<file path="src/rtl/ula_estagio_saida.sv">
// ula_estagio_saida: output stage of the 16-bit ALU.
// Captures each ALU result and computes the Z/C/N/O status flags.
// Results go through a 2-entry in-order FIFO toward writeback.
// The flags live in an architectural status register.
module ula_estagio_saida #(
    parameter int bits_palavra  = 16,
    parameter int bits_controle = 5,
    parameter int bits_reg      = 3
) (
    input  logic                     clock,
    input  logic                     reset_n,
    input  logic [bits_palavra-1:0]  operandoA,
    input  logic [bits_palavra-1:0]  operandoB,
    input  logic [bits_controle-1:0] controle,
    input  logic [bits_palavra-1:0]  resultadoOp,
    input  logic [bits_reg-1:0]      regDestino,
    input  logic                     atualizaFlags,
    input  logic                     valido_in,
    output logic                     pronto_in,
    input  logic                     descarta,
    output logic [bits_palavra-1:0]  resultado,
    output logic [bits_reg-1:0]      regDestino_out,
    output logic                     valido_out,
    input  logic                     pronto_out,
    output logic                     flagZ,
    output logic                     flagC,
    output logic                     flagN,
    output logic                     flagO
);

    localparam logic [bits_controle-1:0] OP_ADD    = bits_controle'(0);
    localparam logic [bits_controle-1:0] OP_ADDC   = bits_controle'(1);
    localparam logic [bits_controle-1:0] OP_INC    = bits_controle'(3);
    localparam logic [bits_controle-1:0] OP_SUBB   = bits_controle'(4);
    localparam logic [bits_controle-1:0] OP_SUB    = bits_controle'(5);
    localparam logic [bits_controle-1:0] OP_DEC    = bits_controle'(6);
    localparam logic [bits_controle-1:0] OP_SHL    = bits_controle'(8);
    localparam logic [bits_controle-1:0] OP_SHR    = bits_controle'(9);

    localparam logic [bits_palavra:0]    UM_EXT    = (bits_palavra+1)'(1);
    localparam logic [bits_palavra-1:0]  MAX_POS   = {1'b0, {(bits_palavra-1){1'b1}}};
    localparam logic [bits_palavra-1:0]  MIN_NEG   = {1'b1, {(bits_palavra-1){1'b0}}};

    // FIFO state: slot 0 is always the head
    logic [1:0]              contagem;
    logic [bits_palavra-1:0] dado0, dado1;
    logic [bits_reg-1:0]     reg0, reg1;

    logic aceita, retira;

    // Flag next-state values and the carry-producing sums
    logic [bits_palavra:0] soma_ab, soma_ab1, soma_anb, soma_anb1;
    logic z_prox, c_prox, n_prox, o_prox;
    logic sinal_a, sinal_b, sinal_r;

    assign pronto_in      = (contagem != 2'd2);
    assign valido_out     = (contagem != 2'd0);
    assign resultado      = dado0;
    assign regDestino_out = reg0;
    assign aceita         = valido_in && pronto_in;
    assign retira         = valido_out && pronto_out;

    assign sinal_a = operandoA[bits_palavra-1];
    assign sinal_b = operandoB[bits_palavra-1];
    assign sinal_r = resultadoOp[bits_palavra-1];

    assign soma_ab   = {1'b0, operandoA} + {1'b0, operandoB};
    assign soma_ab1  = {1'b0, operandoA} + {1'b0, operandoB} + UM_EXT;
    assign soma_anb  = {1'b0, operandoA} + {1'b0, ~operandoB};
    assign soma_anb1 = {1'b0, operandoA} + {1'b0, ~operandoB} + UM_EXT;

    // Status flags derived from the ALU operands, result and operation code
    always_comb begin
        z_prox = (resultadoOp == '0);
        n_prox = sinal_r;
        c_prox = 1'b0;
        o_prox = 1'b0;
        case (controle)
            OP_ADD: begin
                c_prox = soma_ab[bits_palavra];
                o_prox = (sinal_a == sinal_b) && (sinal_r != sinal_a);
            end
            OP_ADDC: begin
                c_prox = soma_ab1[bits_palavra];
                o_prox = (sinal_a == sinal_b) && (sinal_r != sinal_a);
            end
            OP_INC: begin
                c_prox = &operandoA;
                o_prox = (operandoA == MAX_POS);
            end
            OP_SUBB: begin
                c_prox = soma_anb[bits_palavra];
                o_prox = (sinal_a != sinal_b) && (sinal_r != sinal_a);
            end
            OP_SUB: begin
                c_prox = soma_anb1[bits_palavra];
                o_prox = (sinal_a != sinal_b) && (sinal_r != sinal_a);
            end
            OP_DEC: begin
                c_prox = |operandoA;
                o_prox = (operandoA == MIN_NEG);
            end
            OP_SHL: begin
                c_prox = sinal_a;
                o_prox = sinal_a ^ operandoA[bits_palavra-2];
            end
            OP_SHR: begin
                c_prox = operandoA[0];
            end
            default: begin
                c_prox = 1'b0;
                o_prox = 1'b0;
            end
        endcase
    end

    // Status register: loads on a flagged accept, even when the FIFO is flushed
    always_ff @(posedge clock or negedge reset_n) begin
        if (!reset_n) begin
            flagZ <= 1'b0;
            flagC <= 1'b0;
            flagN <= 1'b0;
            flagO <= 1'b0;
        end else if (aceita && atualizaFlags) begin
            flagZ <= z_prox;
            flagC <= c_prox;
            flagN <= n_prox;
            flagO <= o_prox;
        end
    end

    // Two-entry FIFO; flush wins over push and pop, new entries queue behind the head
    always_ff @(posedge clock or negedge reset_n) begin
        if (!reset_n) begin
            contagem <= 2'd0;
            dado0    <= '0;
            dado1    <= '0;
            reg0     <= '0;
            reg1     <= '0;
        end else if (descarta) begin
            contagem <= 2'd0;
        end else begin
            case ({aceita, retira})
                2'b10: begin
                    if (contagem == 2'd0) begin
                        dado0 <= resultadoOp;
                        reg0  <= regDestino;
                    end else begin
                        dado1 <= resultadoOp;
                        reg1  <= regDestino;
                    end
                    contagem <= contagem + 2'd1;
                end
                2'b01: begin
                    dado0    <= dado1;
                    reg0     <= reg1;
                    contagem <= contagem - 2'd1;
                end
                2'b11: begin
                    // Only reachable with one entry: the new one becomes the head
                    dado0 <= resultadoOp;
                    reg0  <= regDestino;
                end
                default: begin
                    contagem <= contagem;
                end
            endcase
        end
    end

endmodule

</file>
<file path="config.mk">
export PLATFORM = asap7
export DESIGN_NAME = ula_estagio_saida
export DESIGN_NICKNAME = d
export VERILOG_FILES = /design/src/rtl/ula_estagio_saida.sv
export SDC_FILE = /design/constraint.sdc
export NUM_CORES = 1
export LEC_CHECK = 0
export BUFFER_PORTS_ARGS = -buffer_cell BUFx2_ASAP7_75t_R
export CAP_MARGIN = 5
export CORE_ASPECT_RATIO = 0.6
export CORE_MARGIN = 1
export CORE_UTILIZATION = 58
export CORNER = WC
export DETAILED_ROUTE_END_ITERATION = 6
export PLACE_DENSITY = 0.91
export SYNTH_ARGS = -nofsm -noshare
export SYNTH_HDL_FRONTEND = slang
export SYNTH_SLANG_ARGS = --single-unit
</file>
<file path="constraint.sdc">
# times in ps, capacitances in fF
create_clock -name clock -period 559 [get_ports clock]
set_input_delay 0 -clock clock [delete_from_list [all_inputs] [get_ports clock]]
set_output_delay 0 -clock clock [all_outputs]
set_load 2 [all_outputs]
</file>
======== Yosys cells after proc, flatten, opt, wreduce, memory -nomap -nowiden ========
Cells that the tools add are included.
word-level totals
  RAM bits ................................ 0
  input bits .............................. 62
  memories kept ........................... 0
  bits in latches ......................... 0
  ROM bits ................................ 0
  bits in registers ....................... 44
  word-level logic and storage cells ...... 61
  output and inout port bits .............. 25
cells by class
  magnitude comparators ................... 0
  mux-type cells .......................... 8
  eq/ne operators ......................... 17
  bitwise logic cells ..................... 4
  reductions and logical operators ........ 17
  $add $sub $neg .......................... 6
  shift-type cells ........................ 0
  $mul .................................... 0
  divide/modulo/power cells ............... 0
operator list
  kind                     count
  $pmux W16 S3             1
  $add A16 B16 Y17         2
  $add A17 B1 Y17 const B  2
  $eq A16 B15 Y1 const B   1
  $eq A16 B16 Y1 const B   1
  $logic_not A16 Y1        1
  $mux W16                 1
  $not A16 Y16             1
  $reduce_and A16 Y1       1
  $reduce_or A16 Y1        1
  $eq A5 B3 Y1 const B     3
  $eq A5 B4 Y1 const B     2
  $pmux W3 S3              1
  $pmux W1 S8              1
  $reduce_and A3 Y1        2
  $reduce_bool A3 Y1       2
  $eq A5 B1 Y1 const B     1
  $eq A5 B2 Y1 const B     1
  $logic_and A1 B1 Y1      5
  $logic_not A5 Y1         1
  $pmux W1 S5              1
  $eq A2 B2 Y1 const B     2
  $ne A2 B2 Y1 const B     2
  $pmux W2 S2              1
  12 further kinds         15

======== Logic depth before layout (Yosys ltp) ========
Gate-level depths: netlist of the first run.
  depth in word-level cells ............... 5
  mapped depth ............................ 11
  gate-level depth less buffers ........... 10

======== Worst setup path before layout of the first run ========
No wires, ideal clock.
  path type ............................... input to register
  from .................................... input operandoA[7]
  to ...................................... register flagC
  buffers on the path ..................... 1
  stages .................................. 11
  setup time .............................. 35.8 ps
  setup slack ............................. 57.0 ps
  data required time ...................... 523.2 ps
  arrival ................................. 466.2 ps
  path through ............................ BUFx3 XNOR2x2 AND2x2 AO32x1 AO222x2 AO21x1 AO21x1 XNOR2x2 AND5x1 AOI221x1 NOR2x1
on the way
  cells in the longest elaborated chain, start to end .. 3
  elaborated cells on any way between the ends .. 7
  classes of those cells .................. add/sub: 4; mux: 1; reduce/logical: 2
RTL lines
  what                                        RTL line  RTL
  start, declared                             12        input logic [bits_palavra-1:0] operandoA,
  $add A16 B16 Y17, on equally long branches  n/a
  $add A17 B1 Y17, on equally long branches   70, 68
  $pmux W1 S8 (*)                             78        case (controle)
  end signal, assigned                        126       flagC <= c_prox;
  end, declared                               26        output logic flagC,
Mark *: on every way between the ends. The rest lies on a longest branch, timed or not.
A chain may end at the register's enable or synchronous reset.

======== Worst setup path in the final report of the first run ========
  from .................................... register contagem[0]
  to ...................................... register dado0[0], in the netlist resultado[0]
on the way
  cells in the longest elaborated chain, start to end .. 5
  elaborated cells on any way between the ends .. 12
  classes of those cells .................. eq/ne: 5; mux: 1; reduce/logical: 6
RTL lines
  what                                                                 RTL line  RTL
  start, declared                                                      45        logic [1:0] contagem;
  start signal, assigned                                               152       contagem <= contagem + 2'd1;
  start signal, assigned                                               157       contagem <= contagem - 2'd1;
  start signal, assigned                                               165       contagem <= contagem;
  $ne A2 B2 Y1 or $reduce_bool A2 Y1 (tied branches)                   56, 57
  $logic_and A1 B1 Y1, on equally long branches                        60, 61
  $eq A2 B2 Y1 or $eq A2 B1 Y1 (tied branches)                         143       case ({aceita, retira})
  $ne A2 B2 Y1 (no source line) or $reduce_bool A3 Y1 (tied branches)  n/a
  $reduce_and A3 Y1 (no source line)                                   n/a
  end signal, assigned                                                 146       dado0 <= resultadoOp;
  end signal, assigned                                                 155       dado0 <= dado1;
  end signal, assigned                                                 161       dado0 <= resultadoOp;
  end, declared                                                        46        logic [bits_palavra-1:0] dado0, dado1;
Several ways; a longest one is shown, not always the timed one.

==> results of run 1 <==
[sequential cells by signal, summed over array words and instances (netlist names)]
register and cells:
reg1 3, flagZ 1, flagO 1, contagem 2, dado1 16, flagC 1
regDestino_out 3, resultado 16, flagN 1
[cell usage in the layout, fill, tap and decap left out, types with 6 or more instances in the layout]
cell	instances
BUFx2	147
INVx1	62
DFFASRHQNx1	44
TIEHIx1	44
AO21x1	43
NAND2x1	35
OA211x2	31
NOR2x1	30
MAJx2	25
AND2x2	24
AOI21x1	23
XNOR2x2	16
AND3x1	13
XOR2x2	13
OR2x2	13
OA21x2	12
OR3x1	12
OR4x1	10
AND4x1	9
OAI21x1	8
OR5x1	6
OAI22x1	6
[routing by layer]
layer  routed length [µm]  GRT usage [%]  vias up
M1                      -              -     2075
M2                    540           29.3     2979
M3                    695           22.6      561
M4                    264           4.70       84
M5                     60           2.25        2
M6                      4              0        0
M7                      0              0        -
[power by group]
part / internal [µW] / switching, µW / total [µW]
registers: 89.9 / 13.4 / 103
logic: 66.0 / 64.1 / 131
clock network: 20.5 / 23.1 / 43.6
total: 176 / 101 / 278
[cells by family (layout without fill, tap and decap cells)]
family	after synthesis	in the layout	share of synthesized area, %
AOI/OAI and AO/OA	152	152	27.7
xor gates and xnor gates	32	32	8.17
adders and majority gates	25	25	5.18
buffers and inverters	91	218	8.22
DFF	44	44	26.3
other	1	44	0.0691
and+or+nand+nor	163	163	24.3
[cell usage after synthesis (6+ instances only)]
| cell | number |
|---|---|
| OR3x1 | 12 |
| OR5x1 | 6 |
| NOR2x1 | 30 |
| OAI21x1 | 8 |
| BUFx2 | 19 |
| OR2x2 | 13 |
| AND3x1 | 13 |
| XNOR2x2 | 16 |
| AO21x1 | 44 |
| OA211x2 | 31 |
| OA21x2 | 12 |
| INVx1 | 62 |
| AOI21x1 | 23 |
| AND2x2 | 24 |
| XOR2x2 | 13 |
| AND4x1 | 9 |
| DFFASRHQNx1 | 44 |
| OR4x1 | 10 |
| NAND2x1 | 35 |
| MAJx2 | 25 |
| OAI22x1 | 6 |
[worst max-delay path, stage by stage, from the launching register on]
cell,delay [ps]
DFFASRHQNx1,137
INVx1,40
AO21x1,33
AO21x2,67
BUFx6f,65
NAND2x1,19
OA211x2,57
AOI21x1,20
[area by class of cell]
class	instances	area share [%]
Sequential cell	44	21.9
Clock buffer	7	1.03
Tie cell	44	2.53
Multi-Input combinational cell	372	54.4
Inverter	62	3.56
Timing Repair Buffer	148	14.3
Clock inverter	1	0.0957
Tap cell	58	2.22
[metrics by stage]
step | setup WS, ps | utilization [%] | power, µW | area (µm²)
global placement | 36.1 | 67.6 | 224 | 71.2
floorplan | 57.0 | - | 198 | 65.2
CTS | 86.2 | 72.3 | 275 | 76.2
detailed placement | 25.3 | 67.6 | 227 | 71.2
finish | 78.9 | 72.3 | 278 | 76.2
global route | 69.8 | 72.3 | 286 | 76.2
[repair_timing]
action | 4_1_cts | 5_1_grt
endpoints found under the setup margin | 0 | 0
hold buffers | 56 | 0
hold endpoints to repair | 70 | 0
[final timing paths]
kind                                startpoint            to  slack, ps  depth (start not counted)
max in group asynchronous              reset_n  resultado[0]        492                          4
worst max-delay path               contagem[0]  resultado[0]         79                          7
worst min-delay path            resultadoOp[4]         flagZ       -0.9                          5
worst max register to register     contagem[0]  resultado[0]         79                          7
worst min register to register    resultado[8]  resultado[8]         83                          1
min in group asynchronous              reset_n      dado1[6]          6                          4
==> reports/metrics.cfg, run 1 <==
[sta]
finalMaxSlewViolations=0
finalHoldViolations=1
fin_crit_sh_pct=85.9
finalCriticalPeriod_ps=480
fmax_ghz=2.08
setup_tns_ps=0
worst_pin_slew_ps=182
finalSetupViolCount=0
skew_ps=5.15
whs_ps=-0.876
max_slew_margin_pct=43.2
grt_setup_unrepaired=false

[layout]
fillerInstances=510
seqCellArea_um2=16.7
multi_input_area_um2=41.4
layout-drive-gt1-share_pct=45.1
area_growth_syn_to_layout_pct=20.3
finalNetCount=739
n_antenna_cell=0
finalNonFillerCells=736

[clock_network]
clock_sinks=44
cts_setup_buffers=0
numCtsBuffers=5
cts_tree=done
cts_resized=0
clkTransAtPathRegs_ps=39
cts-root-buf=BUFx4
insertion_delay_ps=82
htreeDepth=2
cts_max_path_buffers=2

[setup_path]
crit_type=register to register
worstPathRequired_ps=608
cp-end-kind=register
cp_data_arrival_time_ps=529
path_max_fanout=23
start_kind=register

[detailed_routing]
wl_per_cell_um=2.13
vias_per_cell=7.75
drt_iter0_markers=190
firstDrtPassIters=4
final_antenna_net_count=0
vias=5701
drc_errors=0
routed_wl_um=1570

[power_and_ir_drop]
powerDensity_mw_per_mm2=3650
ir_worst_vdd_v=0.00137
p_leak_uw=0.728

[synthesis]
synth_top_area_share_pct=26.3
dominantRegCellSynth=DFFASRHQNx1
synth_top_cell_by_area=DFFASRHQNx1
syn-cell-area_um2=63.3
syn-mean-instance-area_um2=0.125
yosys-top-cells-area=DFFASRHQNx1 (26%), AO21x1 (6.1%), OA211x2 (5.7%), MAJx2 (5.2%), NAND2x1 (4.8%)
postSynth.asyncResetShare_pct=100
ys_ff_latch=44
synthCells=508
synth-seq-area-share_pct=26.3
ys.warnings.count=1
synth.distinct_cells=47

[floorplan]
coreArea_um2=105
ios=87
start_util_pct=60.2
die_h_um=10.1
die_w_um=15.5
dieArea_um2=156
num_rows=29

[global_route]
grt_overflow=0
grt_pass1_vias=5184
grt.total_usage_pct=12.1
grt_pass1_wl_um=2470
grt_start_max_net_pins=39

[job]
drv_cap=0

[run_status]
violations=negative hold slack
outcome=finished, violations left

[place]
numPortBuffers=86
dpl.hpwl_um=1180
dp.cells=672
gpl.final_weighted_congestion=0.605

[worst_hold_path]
hold_class=primary input to register

(Power assumes the default switching activity.)
==> inputs of run 2 (changes only) <==
Settings changed: CORE_ASPECT_RATIO 0.6 to 1.25, MAX_ROUTING_LAYER set to M5.
==> run 2 against run 1 <==
Effect of this change: the run now ends clean; clock power is 4% lower; global-route usage is 2.3 points higher; cell area is 0.33% higher; register-to-register slack worse by 14 ps; routed wire length is 10% lower; via count is 5.3% lower; power is 2.0% lower; sequential power hardly changed; die area is 0.71% lower; combinational power is 3% lower; utilization is 0.21 points higher; sequential cell count stayed put; critical path type unchanged; highest routed layer is now M5.
==> reports/metrics.cfg, run 2 (synthesis gave the netlist of run 1 again) <==
[detailed_routing]
drc_errors=0  ; unchanged
final_antenna_net_count=0  ; unchanged
vias_per_cell=7.14  ; was 7.75
drt_iter0_markers=173  ; was 190
wl_per_cell_um=1.86  ; was 2.13 µm
vias=5396  ; was 5701
firstDrtPassIters=4  ; unchanged
routed_wl_um=1410  ; was 1570 µm

[layout]
layout_commonest_cell=BUFx2  ; unchanged
n_antenna_cell=0  ; unchanged
layout-drive-gt1-share_pct=44.6  ; was 45.1%
final_cell_mix=BUFx2 (143), INVx1 (62), DFFASRHQNx1 (44), TIEHIx1 (44), AO21x1 (43)  ; was BUFx2 (147), INVx1 (62), DFFASRHQNx1 (44), TIEHIx1 (44), AO21x1 (43)
finalNetCount=734  ; was 739
area_growth_syn_to_layout_pct=20.6  ; was 20.3%

[setup_path]
crit_type=register to register  ; unchanged
start_kind=register  ; unchanged
cp-startpoint=contagem[0]  ; unchanged
worstPathRequired_ps=607  ; was 608 ps
cp_data_arrival_time_ps=543  ; was 529 ps
rr_startpoint=contagem[0]  ; unchanged
path_max_fanout=38  ; was 23
cp-end-kind=register  ; unchanged

[place]
numPortBuffers=86  ; unchanged
dpl.hpwl_um=1100  ; was 1180 µm
post-place-ws_ps=25.6  ; was 25.3 ps
gpl.final_weighted_congestion=0.614  ; was 0.605

[clock_network]
cts-root-buf=BUFx4  ; unchanged
clock_sinks=44  ; unchanged
clkTransAtPathRegs_ps=36  ; was 39 ps
cts_max_path_buffers=2  ; unchanged
htreeDepth=2  ; unchanged
cts_tree=done  ; unchanged
numCtsBuffers=5  ; unchanged
insertion_delay_ps=81  ; was 82 ps
cts_resized=0  ; unchanged

[power_and_ir_drop]
powerDensity_mw_per_mm2=3560  ; was 3650 mW/mm²
switching_share_pct=35.7  ; was 36.2%
ir_worst_vdd_v=0.00208  ; was 0.00137 V
p_sw_uw=97.2  ; was 101 µW
seqPwrFrac_pct=38.0  ; was 37.2%
pwr-share-comb_pct=46.7  ; was 47.1%
intPower_uw=174  ; was 176 µW
p_leak_uw=0.721  ; was 0.728 µW
clock_power_share_pct=15.3  ; was 15.7%

[floorplan]
num_rows=42  ; was 29
die_h_um=13.7  ; was 10.1 µm
die_w_um=11.3  ; was 15.5 µm
coreArea_um2=105  ; about the same
dieArea_um2=155  ; was 156 µm²
start_util_pct=60.1  ; was 60.2%
ios=87  ; unchanged

[sta]
max_slew_margin_pct=20.3  ; was 43.2%
worst_slack_ps=64.6  ; was 78.9 ps
skew_ps=5.70  ; was 5.15 ps
setup_tns_ps=0  ; unchanged
grt_setup_unrepaired=false  ; unchanged
whs_ps=3.24  ; was -0.876 ps
finalMaxSlewViolations=0  ; unchanged
finalSetupViolCount=0  ; unchanged
fin_crit_sh_pct=88.4  ; was 85.9%
worst_pin_slew_ps=255  ; was 182 ps
finalHoldViolations=0  ; was 1
fmax_ghz=2.02  ; was 2.08 GHz
finalCriticalPeriod_ps=494  ; was 480 ps

[global_route]
grt_overflow=0  ; unchanged
grt_start_max_net_pins=39  ; unchanged
grt_pass1_vias=4988  ; was 5184
grt_pass1_wl_um=2290  ; was 2470 µm
grt.total_usage_pct=14.4  ; was 12.1%

[run_status]
outcome=complete, no violations  ; was finished, violations left

[worst_hold_path]
hold_class=primary input to register  ; unchanged
min_from=resultadoOp[8]  ; was resultadoOp[4]

[job]
drv_cap=0  ; unchanged

==> run 2: cell count changes in the layout (fill, tap and decap cells not counted) <==
cell    delta
INVx3      -1
BUFx6f     -1
BUFx2      -4
==> run 2: layout make-up <==
class | instances | area, µm²
tap | 84 | 2.45
fill | 527 | 28.9
multi-input combinational | 372 | 41.4
timing repair buffer | 143 | 10.4
tie | 44 | 1.92
inverter | 62 | 2.71
sequential | 44 | 16.7
clock buffer | 7 | 0.787
==> run 2: repair_timing <==
action / 4_1_cts / 5_1_grt
hold buffers: 53 / 0
endpoints found under the hold margin: 71 / 0
setup buffers: 0 / 0
==> run 2: layer usage <==
| layer | vias up | routed length (µm) | GRT usage (%) |
|---|---|---|---|
| M1 | 2064 | - | - |
| M2 | 2889 | 427 | 23.1 |
| M3 | 397 | 776 | 25.0 |
| M4 | 46 | 151 | 1.46 |
| M5 | 0 | 52 | 3.49 |
| M6 | 0 | 0 | - |
| M7 | - | 0 | - |
==> run 2: final timing paths <==
kind	end	slack, ps	depth (start not counted)
min reg2reg	resultado[14]	83	1
max	regDestino_out[0]	65	6
min	dado1[8]	3	4
max in group asynchronous	dado1[10]	470	5
max reg2reg	regDestino_out[0]	65	6
min in group asynchronous	dado1[3]	23	5
==> run 2: metrics by stage <==
step,cells,util [%],total power (µW),cell area [µm²]
5_1_grt,756,72.5,281,76.4
3_5_place_dp,696,68.1,226,71.8
4_1_cts,756,72.5,272,76.4
3_3_place_gp,696,68.1,223,71.8
6_report,756,72.5,272,76.4
2_1_floorplan,551,-,198,65.2
==> run 2: power by group through the flow <==
stage / sequential (µW) / combinational [µW] / clock [µW]
2_1_floorplan: 103 / 95.1 / 0
3_3_place_gp: 104 / 119 / 0
3_5_place_dp: 105 / 121 / 0
4_1_cts: 103 / 126 / 42.2
5_1_grt: 104 / 133 / 43.9
6_report: 103 / 127 / 41.7
==> run 2: critical path: stages (launching register included) <==
cell         delay [ps]
DFFASRHQNx1         135
INVx1                39
AO21x1               33
AO21x2              118
NAND2x1              30
OA211x2              68
AOI21x1              22
==> inputs of run 3 (changes only) <==
Settings changed: PLACE_DENSITY 0.91 to 0.94.
==> run 3 against run 2 <==
Effect of this change: routed wire length rose by 4.5%; critical path depth did not move; first-iteration DRC count fell by 23%; clock skew fell by 1.0 ps; non-clock buffer count rose by 3; clock power rose by 5.3%; critical endpoint is now reg1[0].
==> reports/metrics.cfg, run 3 (synthesis gave the netlist of run 1 again) <==
[global_route]
grt_pass1_vias=5186  ; was 4988
grt_pass1_wl_um=2400  ; was 2290 µm
grt_overflow=0  ; unchanged
grt_start_max_net_pins=30  ; was 39
grt.total_usage_pct=15.1  ; was 14.4%

[worst_hold_path]
hold_depth=4  ; unchanged
holdPathEnd=dado1[8]  ; unchanged
hold_class=primary input to register  ; unchanged
min_from=resultadoOp[8]  ; unchanged

[place]
dp.cells=698  ; was 696
post-place-ws_ps=30.5  ; was 25.6 ps
dpl.hpwl_um=1120  ; was 1100 µm
numPortBuffers=86  ; unchanged
gpl.final_weighted_congestion=0.604  ; was 0.614

[clock_network]
clock_sinks=44  ; unchanged
numCtsBuffers=5  ; unchanged
htreeDepth=2  ; unchanged
cts_resized=0  ; unchanged
cts_tree=done  ; unchanged
insertion_delay_ps=82  ; was 81 ps
clkTransAtPathRegs_ps=39  ; was 36 ps
cts-root-buf=BUFx4  ; unchanged
cts_max_path_buffers=2  ; unchanged

[sta]
setup_tns_ps=0  ; unchanged
fmax_ghz=2.09  ; was 2.02 GHz
finalHoldViolations=0  ; unchanged
finalMaxSlewViolations=0  ; unchanged
skew_ps=4.68  ; was 5.70 ps
worst_slack_ps=79.8  ; was 64.6 ps
fin_crit_sh_pct=85.7  ; was 88.4%
grt_setup_unrepaired=false  ; unchanged
max_slew_margin_pct=49.4  ; was 20.3%
finalSetupViolCount=0  ; unchanged
finalCriticalPeriod_ps=479  ; was 494 ps
worst_pin_slew_ps=162  ; was 255 ps

[setup_path]
rr_startpoint=contagem[0]  ; unchanged
cp-end-kind=register  ; unchanged
worstPathRequired_ps=639  ; was 607 ps
crit_type=register to register  ; unchanged
path_max_fanout=28  ; was 38
cp_data_arrival_time_ps=560  ; was 543 ps
start_kind=register  ; unchanged
rr_worst_depth=6  ; unchanged
crit_slowest_cell=DFFASRHQNx1  ; unchanged
max_stage_delay_ps=137  ; was 135 ps
ff2ff_setup_slack_ps=80  ; was 65 ps
crit_chain=INVx1 -> AND4x1 -> BUFx6f -> NOR2x1 -> AO21x1 -> BUFx2  ; was INVx1 -> AO21x1 -> AO21x2 -> NAND2x1 -> OA211x2 -> AOI21x1
reg2reg_to=reg1[0]  ; was regDestino_out[0]

[detailed_routing]
wl_per_cell_um=1.94  ; was 1.86 µm
vias_per_cell=7.08  ; was 7.14
wl_m3_um=830  ; was 776 µm
drc_errors=0  ; unchanged
final_antenna_net_count=0  ; unchanged
wl_m4_um=150  ; was 151 µm
vias=5381  ; was 5396
wl_m2_um=445  ; was 427 µm
routed_wl_um=1470  ; was 1410 µm
drt_iter0_markers=134  ; was 173
firstDrtPassIters=4  ; unchanged

[floorplan]
ios=87  ; unchanged
start_util_pct=60.1  ; unchanged
coreArea_um2=105  ; unchanged
die_w_um=11.3  ; unchanged
dieArea_um2=155  ; unchanged
num_rows=42  ; unchanged
die_h_um=13.7  ; unchanged

[layout]
fillerInstances=473  ; was 527
n_antenna_cell=0  ; unchanged
layout-drive-gt1-share_pct=45.0  ; was 44.6%
finalNonFillerCells=760  ; was 756
final_cell_mix=BUFx2 (145), INVx1 (62), DFFASRHQNx1 (44), TIEHIx1 (44), AO21x1 (43)  ; was BUFx2 (143), INVx1 (62), DFFASRHQNx1 (44), TIEHIx1 (44), AO21x1 (43)
finalNetCount=737  ; was 734
layout_commonest_cell=BUFx2  ; unchanged
area_growth_syn_to_layout_pct=21.3  ; was 20.6%
final_util_pct=73.0  ; was 72.5%

[run_status]
outcome=complete, no violations  ; unchanged

[job]
drv_cap=0  ; unchanged

[power_and_ir_drop]
seqPwrFrac_pct=37.6  ; was 38.0%
powerDensity_mw_per_mm2=3600  ; was 3560 mW/mm²
switching_share_pct=36.3  ; was 35.7%
p_sw_uw=100  ; was 97.2 µW
ir_worst_vdd_v=0.00198  ; was 0.00208 V
pwr-share-comb_pct=46.5  ; was 46.7%
p_leak_uw=0.731  ; was 0.721 µW
power.total_uw=276  ; was 272 µW
clock_power_share_pct=15.9  ; was 15.3%
intPower_uw=175  ; was 174 µW

-- run 3: power by group through the flow --
stage	sequential [µW]	combinational (µW)	clock, µW
floorplan	103	95.1	0
global placement	104	119	0
detailed placement	105	121	0
CTS	103	127	43.8
global route	105	134	45.3
finish	104	129	43.9
-- run 3: what timing repair did --
action | 4_1_cts | 5_1_grt
endpoints found under the hold margin | 67 | 0
hold buffers | 54 | 0
setup buffers | 0 | 0
endpoints found under the setup margin | 0 | 0
-- run 3: worst max path at each step --
stage          slack (ps)  cells past startpoint       to    startpoint
6_report               80                      6  reg1[0]   contagem[0]
5_1_grt                70                      6  reg1[0]   contagem[0]
4_1_cts                96                      5  reg1[0]   contagem[0]
3_5_place_dp           30                     11    flagC  operandoA[7]
3_3_place_gp           36                     11    flagC  operandoA[7]
2_1_floorplan          57                     11    flagC  operandoA[7]
-- run 3: final cells by class --
cell class	count	area, µm²	area share, %
Clock inverter	1	0.0729	0.0949
Clock buffer	7	0.787	1.02
Inverter	62	2.71	3.53
Tap cell	84	2.45	3.19
Sequential cell	44	16.7	21.7
Multi-Input combinational cell	372	41.4	53.9
Timing Repair Buffer	146	10.8	14.0
Tie cell	44	1.92	2.50
-- run 3: stage by stage --
stage,hold slack [ps],cell area [µm²]
after floorplan,-28.2,65.2
after global placement,35.3,72.0
after detailed placement,36.6,72.0
after CTS,0.0885,76.8
after global routing,1.07,76.8
final,1.88,76.8
-- run 3: layer usage --
metal | global-route usage (%) | vias up | part of all wire (%)
M2 | 22.9 | 2898 | 30
M6 | - | 0 | 0
M1 | - | 2070 | -
M7 | - | - | 0
M4 | 2.63 | 49 | 10
M5 | 2.68 | 0 | 3.1
M3 | 27.1 | 364 | 56
-- run 3: critical path, delay by kind of cell (launching register included) --
kind / cells / cell delay, ps
compound gates: 1 / 37
buf+inv: 3 / 151
flops: 1 / 137
simple gates: 2 / 145
